### src/rtl/ysyx_040729_pkg.sv
// Shared CLINT definitions: register offsets, FSM encoding and the offset decoder.
// Latency: none (package only).
// Backpressure: not applicable.
package ysyx_040729_pkg;

    localparam logic [15:0] CLINT_MSIP_OFF     = 16'h0000;
    localparam logic [15:0] CLINT_MTIMECMP_OFF = 16'h4000;
    localparam logic [15:0] CLINT_MTIME_OFF    = 16'hBFF8;

    typedef enum logic {
        ST_IDLE = 1'b0,
        ST_RESP = 1'b1
    } clint_state_e;

    typedef enum logic [1:0] {
        SEL_NONE     = 2'd0,
        SEL_MSIP     = 2'd1,
        SEL_MTIMECMP = 2'd2,
        SEL_MTIME    = 2'd3
    } clint_sel_e;

    // Exact-match decode; any other offset is unmapped.
    function automatic clint_sel_e clint_decode(input logic [15:0] addr);
        clint_sel_e sel;
        case (addr)
            CLINT_MSIP_OFF:     sel = SEL_MSIP;
            CLINT_MTIMECMP_OFF: sel = SEL_MTIMECMP;
            CLINT_MTIME_OFF:    sel = SEL_MTIME;
            default:            sel = SEL_NONE;
        endcase
        return sel;
    endfunction

endpackage

### src/rtl/ysyx_040729_clint_tick.sv
// mtime prescaler: emits a one-cycle tick every TICK_DIV cycles.
// Latency: tick is a registered-count compare, valid in the cycle the count hits TICK_DIV-1.
// Backpressure: none; clr_i restarts the count at 0 on the next edge.
module ysyx_040729_clint_tick #(
    parameter int unsigned TICK_DIV = 1
) (
    input  logic clock,
    input  logic reset,
    input  logic clr_i,
    output logic tick_o
);

    localparam int unsigned    CW   = (TICK_DIV > 1) ? $clog2(TICK_DIV) : 1;
    localparam logic [CW-1:0] LAST = CW'(TICK_DIV - 1);

    logic [CW-1:0] cnt_q, cnt_d;

    assign tick_o = (cnt_q == LAST);

    // Next count: clear wins, otherwise wrap at TICK_DIV-1.
    always_comb begin
        cnt_d = cnt_q;
        if (clr_i) begin
            cnt_d = '0;
        end else if (cnt_q == LAST) begin
            cnt_d = '0;
        end else begin
            cnt_d = cnt_q + CW'(1);
        end
    end

    // Count register.
    always_ff @(posedge clock or negedge reset) begin
        if (!reset) begin
            cnt_q <= '0;
        end else begin
            cnt_q <= cnt_d;
        end
    end

endmodule

### src/rtl/ysyx_040729_clint.sv
// Core-local interruptor: msip / mtimecmp / mtime registers behind a valid-ready bus; msip optional via YSYX_040729_CLINT_MSIP_EN.
// Latency: request accepted in IDLE, response valid from the next cycle; write/read-sample happen in the handshake cycle.
// Backpressure: response held stable until resp_ready; req_ready low while a response is outstanding.
module ysyx_040729_clint
    import ysyx_040729_pkg::*;
#(
    parameter int DATA_WIDTH = 64,
    parameter int TICK_DIV   = 1
) (
    input  logic                    clock,
    input  logic                    reset,
    input  logic                    req_valid,
    output logic                    req_ready,
    input  logic                    req_wen,
    input  logic [15:0]             req_addr,
    input  logic [DATA_WIDTH-1:0]   req_wdata,
    input  logic [DATA_WIDTH/8-1:0] req_wmask,
    output logic                    resp_valid,
    input  logic                    resp_ready,
    output logic [DATA_WIDTH-1:0]   resp_rdata,
    output logic                    resp_err,
    output logic                    tirp_o,
    output logic                    sirp_o
);

    localparam int BW = DATA_WIDTH / 8;

    clint_state_e          state_q, state_d;
    clint_sel_e            sel;
    logic [DATA_WIDTH-1:0] mtime_q, mtime_d;
    logic [DATA_WIDTH-1:0] mtimecmp_q, mtimecmp_d;
    logic [DATA_WIDTH-1:0] rdata_q, rdata_d;
    logic                  err_q, err_d;
    logic                  tirp_q;
    logic                  hs, wr, mtime_wr, tick;
    logic                  msip_rd;

    function automatic logic [DATA_WIDTH-1:0] byte_merge(
        input logic [DATA_WIDTH-1:0] old_val,
        input logic [DATA_WIDTH-1:0] new_val,
        input logic [BW-1:0]         mask
    );
        logic [DATA_WIDTH-1:0] res;
        res = old_val;
        for (int b = 0; b < BW; b++) begin
            if (mask[b]) begin
                res[b*8 +: 8] = new_val[b*8 +: 8];
            end
        end
        return res;
    endfunction

    assign req_ready  = (state_q == ST_IDLE);
    assign resp_valid = (state_q == ST_RESP);
    assign resp_rdata = rdata_q;
    assign resp_err   = err_q;
    assign tirp_o     = tirp_q;

    assign hs       = req_valid & req_ready;
    assign sel      = clint_decode(req_addr);
    assign wr       = hs & req_wen;
    assign mtime_wr = wr & (sel == SEL_MTIME);

    // A bus write to mtime restarts the prescaler so the next tick is a full period away.
    ysyx_040729_clint_tick #(
        .TICK_DIV (TICK_DIV)
    ) u_tick (
        .clock  (clock),
        .reset  (reset),
        .clr_i  (mtime_wr),
        .tick_o (tick)
    );

`ifdef YSYX_040729_CLINT_MSIP_EN
    logic msip_q;

    // msip holds only bit 0; it is written when byte 0 is enabled.
    always_ff @(posedge clock or negedge reset) begin
        if (!reset) begin
            msip_q <= 1'b0;
        end else if (wr && (sel == SEL_MSIP) && req_wmask[0]) begin
            msip_q <= req_wdata[0];
        end
    end

    assign msip_rd = msip_q;
    assign sirp_o  = msip_q;
`else
    assign msip_rd = 1'b0;
    assign sirp_o  = 1'b0;
`endif

    // Timer registers: bus write beats a same-cycle tick.
    always_comb begin
        mtime_d    = mtime_q;
        mtimecmp_d = mtimecmp_q;
        if (mtime_wr) begin
            mtime_d = byte_merge(mtime_q, req_wdata, req_wmask);
        end else if (tick) begin
            mtime_d = mtime_q + DATA_WIDTH'(1);
        end
        if (wr && (sel == SEL_MTIMECMP)) begin
            mtimecmp_d = byte_merge(mtimecmp_q, req_wdata, req_wmask);
        end
    end

    // Bus FSM: latch the response at handshake, hold it until the requester takes it.
    always_comb begin
        state_d = state_q;
        rdata_d = rdata_q;
        err_d   = err_q;
        case (state_q)
            ST_IDLE: begin
                if (req_valid) begin
                    state_d = ST_RESP;
                    err_d   = (sel == SEL_NONE);
                    rdata_d = '0;
                    if (!req_wen) begin
                        case (sel)
                            SEL_MSIP:     rdata_d = {{(DATA_WIDTH-1){1'b0}}, msip_rd};
                            SEL_MTIMECMP: rdata_d = mtimecmp_q;
                            SEL_MTIME:    rdata_d = mtime_q;
                            default:      rdata_d = '0;
                        endcase
                    end
                end
            end
            ST_RESP: begin
                if (resp_ready) begin
                    state_d = ST_IDLE;
                end
            end
            default: state_d = ST_IDLE;
        endcase
    end

    // State, timer and registered interrupt compare.
    always_ff @(posedge clock or negedge reset) begin
        if (!reset) begin
            state_q    <= ST_IDLE;
            mtime_q    <= '0;
            mtimecmp_q <= '1;
            rdata_q    <= '0;
            err_q      <= 1'b0;
            tirp_q     <= 1'b0;
        end else begin
            state_q    <= state_d;
            mtime_q    <= mtime_d;
            mtimecmp_q <= mtimecmp_d;
            rdata_q    <= rdata_d;
            err_q      <= err_d;
            tirp_q     <= (mtime_q >= mtimecmp_q);
        end
    end

endmodule

### config.mk
export PLATFORM = ihp-sg13g2
export DESIGN_NAME = ysyx_040729_clint
export DESIGN_NICKNAME = d
export VERILOG_FILES = /design/src/rtl/ysyx_040729_pkg.sv /design/src/rtl/ysyx_040729_clint_tick.sv /design/src/rtl/ysyx_040729_clint.sv
export SDC_FILE = /design/constraint.sdc
export NUM_CORES = 1
export LEC_CHECK = 0
export BUFFER_PORTS_ARGS = -buffer_cell sg13g2_buf_1
export CAP_MARGIN = 10
export CORE_MARGIN = 20
export CORE_UTILIZATION = 42
export DETAILED_ROUTE_END_ITERATION = 10
export GPL_TIMING_DRIVEN = 0
export PLACE_DENSITY = 0.62
export SYNTH_ARGS = -nofsm -noshare
export SYNTH_HDL_FRONTEND = slang
export SYNTH_HIERARCHICAL = 1
export SYNTH_SLANG_ARGS = --single-unit
### constraint.sdc
create_clock -name clock -period 2.25 [get_ports clock]
set_input_delay 0.45 -clock clock [delete_from_list [all_inputs] [get_ports clock]]
set_output_delay 0.45 -clock clock [all_outputs]
set_load 0.02 [all_outputs]
### ihp-sg13g2_excerpts/config.mk
# Excerpt of ihp-sg13g2/config.mk
# The design's config.mk overrides what is set with ?=.
export DONT_USE_CELLS += \
sg13g2_lgcp_1 \
sg13g2_sighold \
sg13g2_slgcp_1 \
sg13g2_dfrbp_2
export CORE_MARGIN ?= 17.5
export PLACE_DENSITY ?= 0.65
export MIN_ROUTING_LAYER    ?= Metal2
export MAX_ROUTING_LAYER    ?= Metal5
### ihp-sg13g2_excerpts/tech.lef
# Excerpt of ihp-sg13g2/lef/sg13g2_tech.lef
LAYER Metal2
  TYPE ROUTING ;
  DIRECTION VERTICAL ;
  PITCH 0.48 ;
  WIDTH 0.20 ;
END Metal2
LAYER Metal3
  TYPE ROUTING ;
  DIRECTION HORIZONTAL ;
  PITCH 0.42 ;
  WIDTH 0.20 ;
END Metal3
LAYER Metal4
  TYPE ROUTING ;
  DIRECTION VERTICAL ;
  PITCH 0.48 ;
  WIDTH 0.20 ;
END Metal4
LAYER Metal5
  TYPE ROUTING ;
  DIRECTION HORIZONTAL ;
  PITCH 0.42 ;
  WIDTH 0.20 ;
END Metal5
# Excerpt of ihp-sg13g2/lef/sg13g2_stdcell.lef
SITE CoreSite
  CLASS CORE ;
  SIZE 0.48 BY 3.78 ;
END CoreSite
### ihp-sg13g2_excerpts/setRC.tcl
# Excerpt of ihp-sg13g2/setRC.tcl
# Resistance in kohm and capacitance in pF, per um of wire. Final timing uses extracted values instead.
set_layer_rc -layer Metal2 -resistance 2.53519E-03 -capacitance 1.69121E-04
set_layer_rc -layer Metal3 -resistance 1.54329E-03 -capacitance 1.82832E-04
set_layer_rc -layer Metal4 -resistance 6.31424E-04 -capacitance 1.66454E-04
set_layer_rc -layer Metal5 -resistance 6.84051E-04 -capacitance 8.57431E-05
set_wire_rc -signal -resistance 2.07259E-03 -capacitance 1.73072E-04
set_wire_rc -clock -resistance 2.48603E-03 -capacitance 1.44812E-04
### ihp-sg13g2_excerpts/cells.lib
/* Excerpt of the cell library that the flow read, with its values unchanged. Cells: for some kinds
   of gate, the type with the most total area after synthesis of run 1. It also covers part of the
   worst setup path after synthesis of run 1. Some of that path's arcs have their delay table, in
   full. Of an arc's conditions, only those that set its delay on the path are kept. Other cells,
   attributes and tables are omitted. */
/* ihp-sg13g2/lib/sg13g2_stdcell_typ_1p20V_25C.lib */
library (sg13g2_stdcell_typ_1p20V_25C) {
  delay_model : table_lookup;
  capacitive_load_unit (1,pf);
  leakage_power_unit : "1pW";
  time_unit : "1ns";
  voltage_unit : "1V";
  input_threshold_pct_fall : 50;
  input_threshold_pct_rise : 50;
  nom_temperature : 25;
  nom_voltage : 1.2;
  output_threshold_pct_fall : 50;
  output_threshold_pct_rise : 50;
  slew_lower_threshold_pct_fall : 20;
  slew_lower_threshold_pct_rise : 20;
  slew_upper_threshold_pct_fall : 80;
  slew_upper_threshold_pct_rise : 80;
  operating_conditions (sg13g2_stdcell_typ_1p20V_25C) {
    process : 1;
    temperature : 25;
    voltage : 1.2;
  }
  lu_table_template (TIMING_DELAY_7x7ds1) {
    variable_1 : input_net_transition;
    variable_2 : total_output_net_capacitance;
  }
  cell (sg13g2_a21oi_1) {
    area : 9.072;
    cell_leakage_power : 114.477;
    pin (Y) {
      direction : "output";
      function : "!((A1*A2)+B1)";
    }
    pin (A1) {
      direction : "input";
      capacitance : 0.00301392;
    }
    pin (A2) {
      direction : "input";
      capacitance : 0.00304949;
    }
    pin (B1) {
      direction : "input";
      capacitance : 0.00287829;
    }
  }
  cell (sg13g2_a221oi_1) {
    area : 14.5152;
    pin (Y) {
      direction : "output";
      function : "!((A1*A2)+(B1*B2)+C1)";
      timing () {
        related_pin : "B1";
        timing_sense : negative_unate;
        timing_type : combinational;
        when : "(A1 * !A2 * B2 * !C1)";
        cell_fall (TIMING_DELAY_7x7ds1) {
          index_1 ("0.0186, 0.0966, 0.174, 0.3294, 0.6408, 1.263, 2.5074");
          index_2 ("0.001, 0.0234, 0.039, 0.0648, 0.108, 0.18, 0.3");
          values ( \
            "0.0456987, 0.140543, 0.204977, 0.311165, 0.488858, 0.783945, 1.27583", \
            "0.0772352, 0.182867, 0.247744, 0.354006, 0.531577, 0.826971, 1.31864", \
            "0.0973099, 0.22022, 0.288454, 0.39594, 0.573366, 0.868583, 1.36089", \
            "0.125271, 0.279726, 0.35872, 0.474954, 0.656384, 0.951571, 1.4426", \
            "0.164035, 0.369101, 0.468489, 0.607673, 0.810948, 1.11896, 1.61198", \
            "0.214233, 0.495308, 0.626451, 0.807252, 1.05676, 1.41303, 1.94152", \
            "0.276867, 0.662791, 0.844992, 1.08689, 1.41815, 1.86809, 2.49803" \
          );
        }
      }
    }
    pin (A1) {
      direction : "input";
      capacitance : 0.00296655;
    }
    pin (A2) {
      direction : "input";
      capacitance : 0.00300247;
    }
    pin (B1) {
      direction : "input";
      capacitance : 0.00292453;
    }
    pin (B2) {
      direction : "input";
      capacitance : 0.00302059;
    }
    pin (C1) {
      direction : "input";
      capacitance : 0.0028559;
    }
  }
  cell (sg13g2_buf_8) {
    area : 23.5872;
    pin (X) {
      direction : "output";
      function : "A";
      timing () {
        related_pin : "A";
        timing_sense : positive_unate;
        timing_type : combinational;
        cell_rise (TIMING_DELAY_7x7ds1) {
          index_1 ("0.0186, 0.0966, 0.174, 0.3294, 0.6408, 1.263, 2.5074");
          index_2 ("0.001, 0.1872, 0.312, 0.5184, 0.864, 1.44, 2.4");
          values ( \
            "0.0558704, 0.128711, 0.172578, 0.244419, 0.365035, 0.565099, 0.898737", \
            "0.0936785, 0.167695, 0.211413, 0.283443, 0.403843, 0.604508, 0.938082", \
            "0.118276, 0.194256, 0.23788, 0.309986, 0.430223, 0.630608, 0.964049", \
            "0.153844, 0.234287, 0.277558, 0.348997, 0.468887, 0.668695, 1.00243", \
            "0.202884, 0.292883, 0.335451, 0.406911, 0.526009, 0.725633, 1.05896", \
            "0.269509, 0.377137, 0.419155, 0.489546, 0.608051, 0.806617, 1.13888", \
            "0.359444, 0.487487, 0.536873, 0.606497, 0.725066, 0.923544, 1.25452" \
          );
        }
      }
    }
    pin (A) {
      direction : "input";
      capacitance : 0.00856578;
    }
  }
  cell (sg13g2_dfrbpq_1) {
    area : 48.9888;
    cell_leakage_power : 510.516;
    pin (Q) {
      direction : "output";
      function : "IQ";
    }
    pin (CLK) {
      direction : "input";
      capacitance : 0.00276968;
    }
    pin (D) {
      direction : "input";
      capacitance : 0.00141962;
    }
    pin (RESET_B) {
      direction : "input";
      capacitance : 0.00508666;
    }
    ff (IQ,IQN) {
      clear : "RESET_B'";
      clocked_on : "CLK";
      next_state : "D";
    }
  }
  cell (sg13g2_nand2_1) {
    area : 7.2576;
    cell_leakage_power : 81.2456;
    pin (Y) {
      direction : "output";
      function : "!(A*B)";
    }
    pin (A) {
      direction : "input";
      capacitance : 0.00288593;
    }
    pin (B) {
      direction : "input";
      capacitance : 0.00297812;
    }
  }
  cell (sg13g2_nor2_1) {
    area : 7.2576;
    cell_leakage_power : 82.9235;
    pin (Y) {
      direction : "output";
      function : "!(A+B)";
    }
    pin (A) {
      direction : "input";
      capacitance : 0.00304068;
    }
    pin (B) {
      direction : "input";
      capacitance : 0.00291906;
    }
  }
  cell (sg13g2_nor4_2) {
    area : 21.7728;
    pin (Y) {
      direction : "output";
      function : "!(A+B+C+D)";
      timing () {
        related_pin : "A";
        timing_sense : negative_unate;
        timing_type : combinational;
        cell_rise (TIMING_DELAY_7x7ds1) {
          index_1 ("0.0186, 0.0966, 0.174, 0.3294, 0.6408, 1.263, 2.5074");
          index_2 ("0.001, 0.0468, 0.078, 0.1296, 0.216, 0.36, 0.6");
          values ( \
            "0.111204, 0.386114, 0.570494, 0.875226, 1.38517, 2.23498, 3.65122", \
            "0.13666, 0.41212, 0.597162, 0.9026, 1.41326, 2.26325, 3.67965", \
            "0.153314, 0.431654, 0.616906, 0.92241, 1.43355, 2.28362, 3.69974", \
            "0.175937, 0.465974, 0.651832, 0.95763, 1.47227, 2.31937, 3.73643", \
            "0.202236, 0.523651, 0.715443, 1.02435, 1.53574, 2.3867, 3.80406", \
            "0.226634, 0.61119, 0.819002, 1.14323, 1.66535, 2.51877, 3.93516", \
            "0.251214, 0.738489, 0.981652, 1.3404, 1.89618, 2.77534, 4.20275" \
          );
        }
      }
    }
    pin (A) {
      direction : "input";
      capacitance : 0.00575888;
    }
    pin (B) {
      direction : "input";
      capacitance : 0.00571716;
    }
    pin (C) {
      direction : "input";
      capacitance : 0.00567206;
    }
    pin (D) {
      direction : "input";
      capacitance : 0.00553397;
    }
  }
  cell (sg13g2_o21ai_1) {
    area : 9.072;
    cell_leakage_power : 126.64;
    pin (Y) {
      direction : "output";
      function : "!((A1+A2)*B1)";
    }
    pin (A1) {
      direction : "input";
      capacitance : 0.00337155;
    }
    pin (A2) {
      direction : "input";
      capacitance : 0.0033406;
    }
    pin (B1) {
      direction : "input";
      capacitance : 0.00320963;
    }
  }
}
# Cells and area after synthesis of run 1, for the excerpt's cell types
# synth_cells_by_type
cell_type,n,area_um2
dfrbpq_1,195,9552.8
o21ai_1,183,1660.2
nand2_1,196,1422.5
nor2_1,166,1204.8
a21oi_1,109,988.8
a221oi_1,30,435.5
buf_8,5,117.9
nor4_2,1,21.8
types not in the excerpt (29),467,4602.4
all cells,1352,20006.6

# Cell delays on the worst setup path before layout of run 1
# No wires, ideal clock.
# synth_launch
kind,reg-to-reg
launch_clk_at_ns,0.0000
# synth_arcs
cell_type,pins,edges,input_transition_ns,output_load_pF,arc_delay_ns,out_arrival_ns
dfrbpq_1,CLK to Q,rise to rise,0.0000,0.0087,0.1698,0.1698
buf_8,A to X,rise to rise,0.0467,0.0177,0.0761,0.2458
and4_1,C to X,rise to rise,0.0237,0.0087,0.1662,0.4120
buf_8,A to X,rise to rise,0.0606,0.0211,0.0842,0.4962
nand4_1,C to Y,rise to fall,0.0260,0.0148,0.1911,0.6873
nor4_2,A to Y,fall to rise,0.1951,0.0182,0.2613,0.9486
nand4_1,C to Y,rise to fall,0.2171,0.0036,0.1524,1.1009
buf_4,A to X,fall to fall,0.0942,0.0177,0.1105,1.2114
nor3_2,A to Y,fall to rise,0.0309,0.0266,0.1882,1.3996
and4_1,C to X,rise to rise,0.2077,0.0027,0.1993,1.5989
buf_2,A to X,rise to rise,0.0401,0.0119,0.0832,1.6821
a221oi_1,B1 to Y,rise to fall,0.0370,0.0031,0.0621,1.7442
nor2_1,A to Y,fall to rise,0.0765,0.0014,0.0620,1.8062
# synth_path_end
arrival_time_ns,1.8062
required_time_ns,2.1288
slack_ns,0.3226

==> results of run 1 <==
## flip-flops by register name, indices dropped and copies added (netlist names)
signal	cells
resp_valid	1
tirp_o	1
mtimecmp_q	64
mtime_q	64
resp_rdata	64
resp_err	1
## timing repair
action	CTS	global route
setup buffers	6	4
setup endpoints to repair	46	26
gates resized for setup	13	7
pin swaps	5	6
## per-layer routing
metal   track usage, %  part of all wire [%]  vias to the layer above
Metal1               -                     -                     5410
Metal2            24.7                    51                     5007
Metal3            16.4                    45                      272
Metal4          0.0524                   3.6                        6
Metal5               0                  0.12                        -
## cell type report
cell class	instances	share of cell area [%]
inverter	33	0.772
tie	2	0.0617
timing repair buffer	261	8.34
multi-input combinational	991	38.9
clock buffer	49	6.40
buffer	131	4.85
clock inverter	3	0.0695
sequential	195	40.6
## worst max-delay path: stages, from the launching register on
cell and delay, ns:
sg13g2_dfrbpq_1 0.19, sg13g2_buf_8 0.08, sg13g2_buf_4 0.10, sg13g2_and4_1 0.16
sg13g2_buf_8 0.09, sg13g2_nand4_1 0.16, sg13g2_nor4_2 0.26, sg13g2_nand4_1 0.15
sg13g2_buf_4 0.12, sg13g2_nor3_2 0.18, sg13g2_buf_8 0.14, sg13g2_nand4_1 0.15
sg13g2_mux2_1 0.18, sg13g2_a21oi_2 0.05
## cells by family (layout without fill, tap and decap cells)
| group | Yosys count | in the layout |
|---|---|---|
| other | 2 | 2 |
| multiplexers | 9 | 9 |
| AND/OR/NAND/NOR | 595 | 595 |
| flip-flops | 195 | 195 |
| buffers and inverters | 164 | 477 |
| XOR/XNOR | 37 | 37 |
| AO/OA/AOI/OAI | 350 | 350 |
## cells in the mapped netlist (all sizes together), types with 7 or more instances
cell and n:
nand2 197, dfrbpq 195, o21ai 183, nor2 167
buf 131, a21oi 110, nor3 50, nand3 37
inv 33, a221oi 30, and2 27, nand4 24
a22oi 20, nor4 19, xor2 19, xnor2 18
nand2b 17, and4 13, and3 12, or2 12
mux2 9, a21o 7, nor2b 7
## through the flow
stage,power (mW),std cells
floorplan,5.07,1352
global placement,5.31,1507
detailed placement,5.29,1603
CTS,8.49,1661
global route,8.68,1665
finish,8.47,1665
## power groups by stage
stage / clock network (mW) / registers (mW) / logic, mW
after floorplan: 0 / 4.84 / 0.229
after global placement: 0 / 4.90 / 0.402
after detailed placement: 0 / 4.84 / 0.447
after CTS: 3.24 / 4.80 / 0.450
after global routing: 3.39 / 4.80 / 0.496
final: 3.23 / 4.80 / 0.448
## placed cells by master (no fill, tap or decap), drive strengths merged, types with 13 or more instances in the layout
cell and instances:
nand4 24, xnor2 18, and2 27, nor2 167, dfrbpq 195, nor3 50, nor4 19, inv 36
nand2b 17, and4 13, buf 441, a22oi 20, a21oi 110, nand2 197, xor2 19, a221oi 30
nand3 37, o21ai 183
## worst paths after layout
path                                              end  slack [ns]  cells past startpoint
max                           mtime_q[63]$_DFFE_PN0P_        0.11                     13
min                              resp_valid$_DFF_PN0_        0.22                      2
min reg2reg                resp_rdata[10]$_DFFE_PN0P_        0.28                      2
max in group asynchronous  resp_rdata[40]$_DFFE_PN0P_        0.79                      6
min in group asynchronous  mtimecmp_q[61]$_DFFE_PN1P_        0.63                      3
max reg2reg                   mtime_q[63]$_DFFE_PN0P_        0.11                     13
==> Flow_metrics.wiki, run 1 <==
{| class="wikitable"
! Metric !! Value
|-
| Status || finished, violations left
|-
| Violated checks || fanout limit
|-
| Die Height || roughly 260 um
|-
| Share of synthesized cell area in and, or, nand and nor gates || approximately 25%
|-
| Worst-Margin Slew || 0.400 ns
|-
| Vias per inst || between 6 and 7
|-
| Register area share after synthesis || between 40 and 50%
|-
| Worst Path Arrival || ~2.4 ns
|-
| Share of layout cells above drive strength 1 || 5.59%
|-
| Synthesized instance count || between 1000 and 1500
|-
| Startpoint types || flip-flop
|-
| Post-synthesis compound-gate area fraction || 17.0%
|-
| Leakage component of the power || between 1500 and 2000 nW
|-
| Clock Tree Buf Depth || 3
|-
| Post-detailed-placement cell area || 21800 um^2
|-
| Final clock skew || 0.00884 ns
|-
| Maximum vdd ir drop || slightly above 0.006 V
|-
| Maximum level of the CTS H-tree || 5
|-
| Switching share of power || around 17%
|-
| Hold-fix buffers, CTS || 0
|-
| Metal2 Routed Length || 26200 um
|-
| Effective utilization at floorplan || 42.6%
|-
| Initial DRT Pass Iterations || 5
|-
| Total wire length after detailed routing || approximately 50000 um
|-
| Data required time at the worst endpoint || roughly 2.5 ns
|-
| Count of maximum capacitance violations || 0
|-
| Quantity of I/O buffers inserted on ports || ~160
|-
| Fraction of the core area covered by cells at the end of the flow || between 50% and 60%
|-
| Number of antenna violations at the first check in global routing || 0
|-
| Total clock buffers created by CTS || 49
|-
| Storage cell area || 9550 um^2
|-
| WS Path Type || reg -> reg
|-
| Period minus WS final || 2.14 ns
|-
| Largest area contributor in the netlist || sg13g2_dfrbpq_1
|-
| Fillcell total || 2790
|-
| Number of nets in the synthesized netlist || 1445
|-
| Post-synthesis to final-layout area growth || 17.5%
|-
| Area of combinational cells with multiple inputs || approximately 9000 um^2
|-
| Critical Path Source || mtime_q[0]$_DFFE_PN0P_
|-
| Clock tree from TritonCTS || done
|-
| Final RePlAce weighted congestion || 0.534
|-
| Detailed-routed wire length on Metal3 || 23300 um
|-
| Max Transition Viols Final || 0
|-
| Biggest fanout along the worst timing path || 8
|-
| Worst min-delay path class || in -> reg
|-
| Share of total power in the clock network || around two fifths
|-
| First-pass GRT wire length || about 76000 um
|-
| Post-synthesis instance area || ~20000 um^2
|-
| Combinational cell fraction of total power || 5.3%
|-
| Number of vias after detailed routing || roughly 11000
|-
| Synth cell types || 37
|-
| Startpoint of the worst-slack reg-to-reg timing path || mtime_q[0]$_DFFE_PN0P_
|-
| Remaining antenna violation count || 0
|-
| Clock edge transition at the registers on the reported setup and hold paths || roughly 0.030 ns
|-
| CTS sink cnt || around 200
|-
| Number of ports placed on the die boundary || roughly 160
|-
| Number of tapcells || 0
|-
| Latest clock arrival within the worst-skew pair || between 0.3 and 0.4 ns
|-
| Post-synthesis mux area share || less than 1%
|-
| Xor and xnor fraction of the mapped netlist area || about 2.7%
|-
| Pwr per Cell Area || roughly 360 nW/um^2
|-
| Syn avg cell area || 14.8 um^2
|-
| Number of warnings printed during yosys synthesis || 4
|-
| Highest attainable clock frequency || roughly 470 MHz
|-
| Wire per inst || 30.9 um
|-
| Final global-route overflow total || 0
|-
| Switching power summed over all nets || 1.42 mW
|-
| Launch instance of the worst min-delay path || resp_ready
|-
| Kind of end point of the critical path || flip-flop
|-
| Area contributors post-synth || sg13g2_dfrbpq_1 48%, sg13g2_o21ai_1 8.3%, sg13g2_nand2_1 7.1%
|-
| Row Count || between 50 and 60
|-
| Max-fanout violation count || 1
|-
| Register share of total power || ~57%
|-
| Final-report hold violation count || 0
|-
| Setup WS pre-CTS || -0.974 ns
|-
| Synthesized flop and latch total || about 200
|-
| Diode insertion count for antenna repair || 0
|-
| Final setup slack of the worst path || 0.115 ns
|-
| Largest net degree at the start of global routing || 17
|-
| Post-route design area || 23500 um^2
|-
| Die Footprint || between 60000 and 70000 um^2
|-
| Crit share post-route || 94.9%
|-
| Nets || approximately 1800
|-
| Aggregate global-route resource usage || between 10% and 20%
|-
| HPWL after detailed placement || ~41000 um
|-
| CTS root buffer || sg13g2_buf_8
|-
| Synth top area share || about 48%
|-
| Top_reg_cell synth || sg13g2_dfrbpq_1
|-
| Die width || roughly 260 um
|-
| Core Region || around 47000 um^2
|-
| Slew HR || between 80 and 90%
|-
| Metal4 Wirelength || around 1800 um
|-
| Cell-internal power || a little over 7 mW
|-
| Number of DRC markers after the initial detailed-route iteration || 576
|-
| Setup_tns || 0 ns
|-
| Number of global-route vias before repair || between 10000 and 15000
|-
| Hold slack final || around 0.22 ns
|-
| Number of failing setup endpoints in the final timing report || 0
|-
| Combinational family with the most area after synthesis || simple AND/OR/NAND/NOR gates
|-
| Count of unresolved DRC violations after routing || 0
|}
(Power assumes the default switching activity.)
==> run 2: changes to the inputs <==
--- a/config.mk
+++ b/config.mk
@@ -5,13 +5,17 @@
 export SDC_FILE = /design/constraint.sdc
 export NUM_CORES = 1
 export LEC_CHECK = 0
+export ABC_AREA = 1
 export BUFFER_PORTS_ARGS = -buffer_cell sg13g2_buf_1
 export CAP_MARGIN = 10
+export CELL_PAD_IN_SITES_DETAIL_PLACEMENT = 1
+export CELL_PAD_IN_SITES_GLOBAL_PLACEMENT = 1
 export CORE_MARGIN = 20
 export CORE_UTILIZATION = 42
 export DETAILED_ROUTE_END_ITERATION = 10
 export GPL_TIMING_DRIVEN = 0
-export PLACE_DENSITY = 0.62
+export PLACE_DENSITY = 0.77
+export RECOVER_POWER = 100
 export SYNTH_ARGS = -nofsm -noshare
 export SYNTH_HDL_FRONTEND = slang
 export SYNTH_HIERARCHICAL = 1
==> Flow_metrics.wiki, run 2 <==
{| class="wikitable"
! Metric !! Value
|-
| Status || finished, violations left
|-
| Violated checks || fanout limit, setup timing
|-
| Hold slack final || around 0.22 ns
|-
| Switching power summed over all nets || ~1.7 mW
|-
| Die Height || about 260 um
|-
| Nets || 1915
|-
| Crit-path max cell delay || 0.14 ns
|-
| Number of vias after detailed routing || approximately 12000
|-
| Quantity of I/O buffers inserted on ports || 160
|-
| Number of DRC markers after the initial detailed-route iteration || between 600 and 700
|-
| Share of layout cells above drive strength 1 || 7.24%
|-
| Clock Tree Buf Depth || 3
|-
| CTS sink cnt || around 200
|-
| First-pass GRT wire length || just under 90000 um
|-
| Data required time at the worst endpoint || between 2 and 3 ns
|-
| Number of failing setup endpoints in the final timing report || 1
|-
| Die Footprint || between 60000 and 70000 um^2
|-
| Worst path top cell family by delay || buffers and inverters
|-
| Wire per inst || between 30 and 40 um
|-
| Largest area contributor in the netlist || sg13g2_dfrbpq_1
|-
| Max Transition Viols Final || 0
|-
| Commonest non-fill, non-tap cell in the layout || sg13g2_buf_1
|-
| Cell-internal power || slightly above 7 mW
|-
| Aggregate global-route resource usage || between 10% and 20%
|-
| Latest clock arrival within the worst-skew pair || roughly 0.38 ns
|-
| Final-report hold violation count || 0
|-
| Worst path bufs/invs || 24
|-
| Cell with the largest stage delay on the worst path || sg13g2_nor2b_2
|-
| Maximum level of the CTS H-tree || 5
|-
| Fillcell total || 3450
|-
| Worst Path Arrival || around 2.6 ns
|-
| Biggest fanout along the worst timing path || 3
|-
| Clock edge transition at the registers on the reported setup and hold paths || about 0.03 ns
|-
| Setup WS pre-CTS || -1.21 ns
|-
| Die width || 259 um
|-
| Final setup slack of the worst path || -0.0791 ns
|-
| Overall power after layout || 8.95 mW
|-
| Combinational cell fraction of total power || about 8.0%
|-
| Number of global-route vias before repair || 11800
|-
| Post-synthesis instance area || between 20000 and 25000 um^2
|-
| Number of ports placed on the die boundary || about 160
|-
| Number of warnings printed during yosys synthesis || 4
|-
| Vias per inst || roughly 6.4
|-
| Synth cell types || 32
|-
| Pwr per Cell Area || around 370 nW/um^2
|-
| Setup_tns || -0.0791 ns
|-
| Worst-Margin Slew || about 0.38 ns
|-
| Cell mode on critical path || sg13g2_buf_1
|-
| Total wire length after detailed routing || approximately 60000 um
|-
| WS Path Type || in -> reg
|-
| Initial DRT Pass Iterations || 5
|-
| Crit share post-route || 104%
|-
| Final RePlAce weighted congestion || around 0.55
|-
| Final clock skew || 0.0187 ns
|-
| Clock tree from TritonCTS || done
|-
| Largest net degree at the start of global routing || 17
|-
| Remaining antenna violation count || 0
|-
| Max-fanout violation count || 1
|-
| Total clock buffers created by CTS || 49
|-
| Number of tapcells || 0
|-
| CTS root buffer || sg13g2_buf_8
|-
| Period minus WS final || between 2 and 2.5 ns
|-
| Hold-fix buffers, CTS || 0
|-
| Row Count || 57
|-
| Number of nets in the synthesized netlist || 1558
|-
| Register share of total power || ~56%
|-
| Leakage component of the power || roughly 1400 nW
|-
| Area contributors post-synth || sg13g2_dfrbpq_1 47%, sg13g2_o21ai_1 12%, sg13g2_nand2_1 10%
|-
| Count of unresolved DRC violations after routing || 0
|-
| Synthesized instance count || 1465
|-
| Commonest cells after routing, fill and taps aside || 366 x sg13g2_buf_1, 286 x sg13g2_nand2_1, 267 x sg13g2_o21ai_1
|-
| Slew HR || a little under nine tenths
|-
| Switching share of power || 19.2%
|-
| Diode insertion count for antenna repair || 0
|-
| Worst min-delay path class || in -> reg
|-
| Number of antenna violations at the first check in global routing || 0
|-
| Setup repair after global routing missed its margin || true
|-
| Share of total power in the clock network || roughly 37%
|-
| Startpoint types || input port
|-
| Leading post-synthesis cells by instance count || 290 x sg13g2_nand2_1, 267 x sg13g2_o21ai_1, 195 x sg13g2_dfrbpq_1, 183 x sg13g2_inv_1, 84 x sg13g2_a22oi_1
|-
| Post-synthesis to final-layout area growth || 19.5%
|-
| Effective utilization at floorplan || 42.9%
|-
| Syn avg cell area || 13.8 um^2
|-
| Kind of end point of the critical path || flip-flop
|-
| Register area share after synthesis || 47.2%
|-
| Maximum vdd ir drop || 0.00883 V
|-
| Most repeated cell in the gate-level netlist after synthesis || sg13g2_nand2_1
|-
| Top_reg_cell synth || sg13g2_dfrbpq_1
|-
| Final global-route overflow total || 0
|-
| Synth top area share || 47.2%
|-
| HPWL after detailed placement || between 40000 and 50000 um
|-
| Core Region || roughly 47000 um^2
|-
| Non-filler cells, final || around 1800
|-
| Synthesized flop and latch total || 195
|-
| Highest attainable clock frequency || 429 MHz
|-
| Count of maximum capacitance violations || 0
|-
| Cell total after placement || 1719
|}
run 2: what timing repair did:
| item | 4_1_cts | 5_1_grt |
|---|---|---|
| gates resized for setup | 21 | 23 |
| setup buffers | 4 | 48 |
| setup endpoints to repair | 64 | 54 |
| cloned | 0 | 0 |
| pin swaps | 2 | 17 |
run 2: cell type report:
type,instances,area [um^2],area share (%)
timing repair buffer,306,2340,9.69
multi-input combinational,988,8970,37.1
clock inverter,3,16.3,0.0675
clock buffer,49,1500,6.22
tie,2,14.5,0.0600
sequential,195,9560,39.5
inverter,191,1070,4.42
buffer,89,702,2.90
run 2: final timing paths:
| check | start | slack, ns | endpoint | depth (start not counted) |
|---|---|---|---|---|
| max | req_addr[1] | -0.08 | resp_err$_DFFE_PN0P_ | 30 |
| min | resp_ready | 0.22 | resp_valid$_DFF_PN0_ | 2 |
| max reg2reg | mtime_q[9]$_DFFE_PN0P_ | 0.14 | mtime_q[59]$_DFFE_PN0P_ | 14 |
| min reg2reg | resp_rdata[24]$_DFFE_PN0P_ | 0.28 | resp_rdata[24]$_DFFE_PN0P_ | 2 |
| max in group asynchronous | reset | 0.71 | mtimecmp_q[30]$_DFFE_PN1P_ | 6 |
| min in group asynchronous | reset | 0.65 | resp_rdata[31]$_DFFE_PN0P_ | 3 |
run 2: logic make-up after synthesis:
group	after synthesis	share of synthesized area, %
buffers and inverters	280	8.67
and+or+nand+nor	523	21.1
other	2	0.0718
DFF	195	47.2
xor gates and xnor gates	23	1.65
AOI/OAI and AO/OA	442	21.3
run 2: power by group through the flow:
| stage | clock, mW | combinational (mW) | sequential (mW) |
|---|---|---|---|
| after floorplan | 0 | 0.383 | 4.99 |
| after global placement | 0 | 0.605 | 5.08 |
| after detailed placement | 0 | 0.663 | 5.01 |
| after CTS | 3.29 | 0.676 | 4.97 |
| after global routing | 3.44 | 0.785 | 4.98 |
| final | 3.27 | 0.713 | 4.97 |
run 2: layer usage:
layer | global-route usage [%] | part of all wire [%] | vias to the layer above | wire length (um)
Metal5 | 0 | 0.083 | - | 50
Metal4 | 0.555 | 4.5 | 5 | 2700
Metal3 | 17.5 | 43 | 328 | 25700
Metal2 | 28.8 | 53 | 5530 | 31600
Metal1 | - | - | 5787 | -
run 2: through the flow:
| stage | area, um^2 | utilization [%] |
|---|---|---|
| detailed placement | 22100 | 46.8 |
| finish | 24200 | 51.3 |
| global placement | 21400 | 45.4 |
| floorplan | 20200 | - |
| CTS | 23700 | 50.3 |
| global route | 24200 | 51.3 |
==> run 3: changes to the inputs <==
--- a/config.mk
+++ b/config.mk
@@ -9,12 +9,12 @@
 export BUFFER_PORTS_ARGS = -buffer_cell sg13g2_buf_1
 export CAP_MARGIN = 10
 export CELL_PAD_IN_SITES_DETAIL_PLACEMENT = 1
-export CELL_PAD_IN_SITES_GLOBAL_PLACEMENT = 1
+export CELL_PAD_IN_SITES_GLOBAL_PLACEMENT = 2
 export CORE_MARGIN = 20
-export CORE_UTILIZATION = 42
+export CORE_UTILIZATION = 37
 export DETAILED_ROUTE_END_ITERATION = 10
 export GPL_TIMING_DRIVEN = 0
-export PLACE_DENSITY = 0.77
+export PLACE_DENSITY = 0.82
 export RECOVER_POWER = 100
 export SYNTH_ARGS = -nofsm -noshare
 export SYNTH_HDL_FRONTEND = slang
==> Flow_metrics.wiki, run 3 (synthesis results as in run 2) <==
{| class="wikitable"
! Metric !! Value
|-
| Status || finished, violations left
|-
| Violated checks || fanout limit
|-
| Final-report hold violation count || 0
|-
| First-pass GRT wire length || 89600 um
|-
| Detailed-routed wire length on Metal3 || approximately 27000 um
|-
| Quantity of I/O buffers inserted on ports || 160
|-
| Number of DRC markers after the initial detailed-route iteration || between 500 and 600
|-
| Share of total power in the clock network || approximately 37%
|-
| Cell count of the worst hold path || 2
|-
| Crit-path max cell delay || 0.38 ns
|-
| Clock tree from TritonCTS || done
|-
| Number of ports placed on the die boundary || approximately 160
|-
| Startpoint of the worst-slack reg-to-reg timing path || resp_valid$_DFF_PN0_
|-
| Global route hottest layer || Metal2
|-
| Latest clock arrival within the worst-skew pair || between 0.3 and 0.4 ns
|-
| Core Region || roughly 54000 um^2
|-
| Worst-Margin Slew || approximately 0.4 ns
|-
| Final RePlAce weighted congestion || approximately 0.52
|-
| Capture point of the worst reg-to-reg path || mtime_q[52]$_DFFE_PN0P_
|-
| Commonest cells after routing, fill and taps aside || 347 x sg13g2_buf_1, 287 x sg13g2_nand2_1, 267 x sg13g2_o21ai_1
|-
| Final global-route overflow total || 0
|-
| Max Transition Viols Final || 0
|-
| Total wire length after detailed routing || 61000 um
|-
| Startpoint types || input port
|-
| Diode insertion count for antenna repair || 0
|-
| Die Height || 274 um
|-
| Die Footprint || about 75000 um^2
|-
| Worst R2R Path Depth || 20
|-
| Metal2 track demand over resource || around a quarter
|-
| Commonest non-fill, non-tap cell in the layout || sg13g2_buf_1
|-
| Initial DRT Pass Iterations || 4
|-
| Largest net degree at the start of global routing || 17
|-
| Die width || between 200 and 300 um
|-
| Period minus WS final || 2.15 ns
|-
| Count of maximum capacitance violations || 0
|-
| Share of layout cells above drive strength 1 || 7.53%
|-
| Cell-by-cell trace of the critical path || buf_1 > nor4_1 > nand4_1 > nor3_1 > buf_1 > nand2_1 > buf_1 > buf_1 > o21ai_1
|-
| Number of global-route vias before repair || 11900
|-
| Number of antenna violations at the first check in global routing || 0
|-
| Number of vias after detailed routing || between 10000 and 15000
|-
| Post-synthesis to final-layout area growth || 19.1%
|-
| Hold-fix buffers, CTS || 0
|-
| Worst min-delay path class || in -> reg
|-
| Worst Hold Path EP || resp_valid$_DFF_PN0_
|-
| Metal4 Wirelength || around 2000 um
|-
| Data required time at the worst endpoint || around 2.5 ns
|-
| Leakage component of the power || approximately 1800 nW
|-
| Launch instance of the worst min-delay path || resp_ready
|-
| Cell with the largest stage delay on the worst path || sg13g2_nand2_1
|-
| Biggest fanout along the worst timing path || 8
|-
| Register share of total power || between 50% and 60%
|-
| Nets || between 1500 and 2000
|-
| CTS sink cnt || between 150 and 200
|-
| Metal3 usage || between 10% and 20%
|-
| Maximum vdd ir drop || around 0.025 V
|-
| Number of tapcells || 0
|-
| Wire per inst || between 30 and 40 um
|-
| Setup repair after global routing missed its margin || true
|-
| Worst Path Arrival || around 2.4 ns
|-
| Pwr per Cell Area || 372 nW/um^2
|-
| Combinational cell fraction of total power || roughly 7.9%
|-
| Cell-internal power || 7.23 mW
|-
| Maximum level of the CTS H-tree || 5
|-
| Aggregate global-route resource usage || between 10% and 20%
|-
| Final clock skew || ~0.0063 ns
|-
| Total clock buffers created by CTS || roughly 50
|-
| Hold slack final || 0.219 ns
|-
| Clock Tree Buf Depth || 3
|-
| CTS root buffer || sg13g2_buf_8
|-
| Metal2 Routed Length || 32000 um
|-
| Count of unresolved DRC violations after routing || 0
|-
| Highest attainable clock frequency || 464 MHz
|-
| Number of failing setup endpoints in the final timing report || 0
|-
| Row Count || 61
|-
| Overall power after layout || around 9.0 mW
|-
| Max-fanout violation count || 1
|-
| Cell mode on critical path || sg13g2_buf_1
|-
| Crit share post-route || 95.8%
|-
| Switching power summed over all nets || approximately 1.7 mW
|-
| Switching share of power || a little under a fifth
|-
| Clock edge transition at the registers on the reported setup and hold paths || 0.03 ns
|-
| Worst setup slack for register-to-register paths || approximately 0.14 ns
|-
| Slew HR || 84.1%
|-
| Vias per inst || between 6 and 7
|-
| Fraction of the core area covered by cells at the end of the flow || approximately 45%
|-
| WS Path Type || in -> reg
|-
| HPWL after detailed placement || 48200 um
|-
| Metal4 demand-to-capacity share in global routing || less than 1%
|-
| Effective utilization at floorplan || ~38%
|-
| Remaining antenna violation count || 0
|-
| Kind of end point of the critical path || flip-flop
|}
[run 3: changes by cell type in the layout (fill, tap and decap cells not counted), moves of 2 or more]
cell | before | now
sg13g2_buf_1 | 366 | 347
sg13g2_a21oi_1 | 54 | 52
sg13g2_a21oi_2 | 6 | 8
sg13g2_buf_2 | 15 | 17
sg13g2_inv_2 | 10 | 8
[run 3: metrics by stage]
stage,setup TNS (ns),worst slack [ns],cell area (um^2),instances
floorplan,0,0.407,20200,1465
global placement,-667.79,-3.42,21400,1625
detailed placement,-76.77,-1.31,22100,1720
CTS,0,0.00329,23700,1776
global route,-1.57,-0.0896,24100,1807
finish,0,0.0954,24100,1807
[run 3: per-layer routing]
layer	part of all wire, %	vias to the layer above
Metal1	-	5739
Metal2	52	5509
Metal3	44	209
Metal4	3.3	0
Metal5	0	-
[run 3: cell type report]
cell class	count	area [um^2]
Buffer	89	702
Clock buffer	49	1500
Clock inverter	3	16.3
Fill cell	3953	29700
Inverter	191	1070
Multi-Input combinational cell	988	8980
Sequential cell	195	9560
Tie cell	2	14.5
Timing Repair Buffer	290	2250
[run 3: how the worst max path moves through the flow]
| stage | from | to | slack (ns) | cells after the start |
|---|---|---|---|---|
| after floorplan | req_addr[0] | mtime_q[56]$_DFFE_PN0P_ | 0.41 | 17 |
| after global placement | reset | resp_rdata[11]$_DFFE_PN0P_ | -3.42 | 1 |
| after detailed placement | req_addr[14] | mtime_q[52]$_DFFE_PN0P_ | -1.31 | 21 |
| after CTS | req_addr[14] | mtime_q[56]$_DFFE_PN0P_ | 0.003 | 21 |
| after global routing | resp_valid$_DFF_PN0_ | mtime_q[53]$_DFFE_PN0P_ | -0.09 | 20 |
| final | req_addr[11] | mtimecmp_q[30]$_DFFE_PN1P_ | 0.1 | 9 |
[run 3: what timing repair did]
| item | CTS | global route |
|---|---|---|
| setup endpoints to repair | 64 | 83 |
| resized for setup | 24 | 29 |
| pin swaps | 5 | 20 |
| setup buffers | 4 | 32 |
[run 3: power by group through the flow]
stage | logic, mW | clock network, mW | registers (mW)
after floorplan | 0.383 | 0 | 4.99
after global placement | 0.618 | 0 | 5.07
after detailed placement | 0.672 | 0 | 5.01
after CTS | 0.685 | 3.30 | 4.96
after global routing | 0.791 | 3.46 | 4.97
final | 0.709 | 3.28 | 4.97
[run 3: worst max-delay path: cells and delay by family]
family          cells  cell delay [ns]
buf+inv             4             0.70
compound gates      1             0.12
simple gates        4             1.12
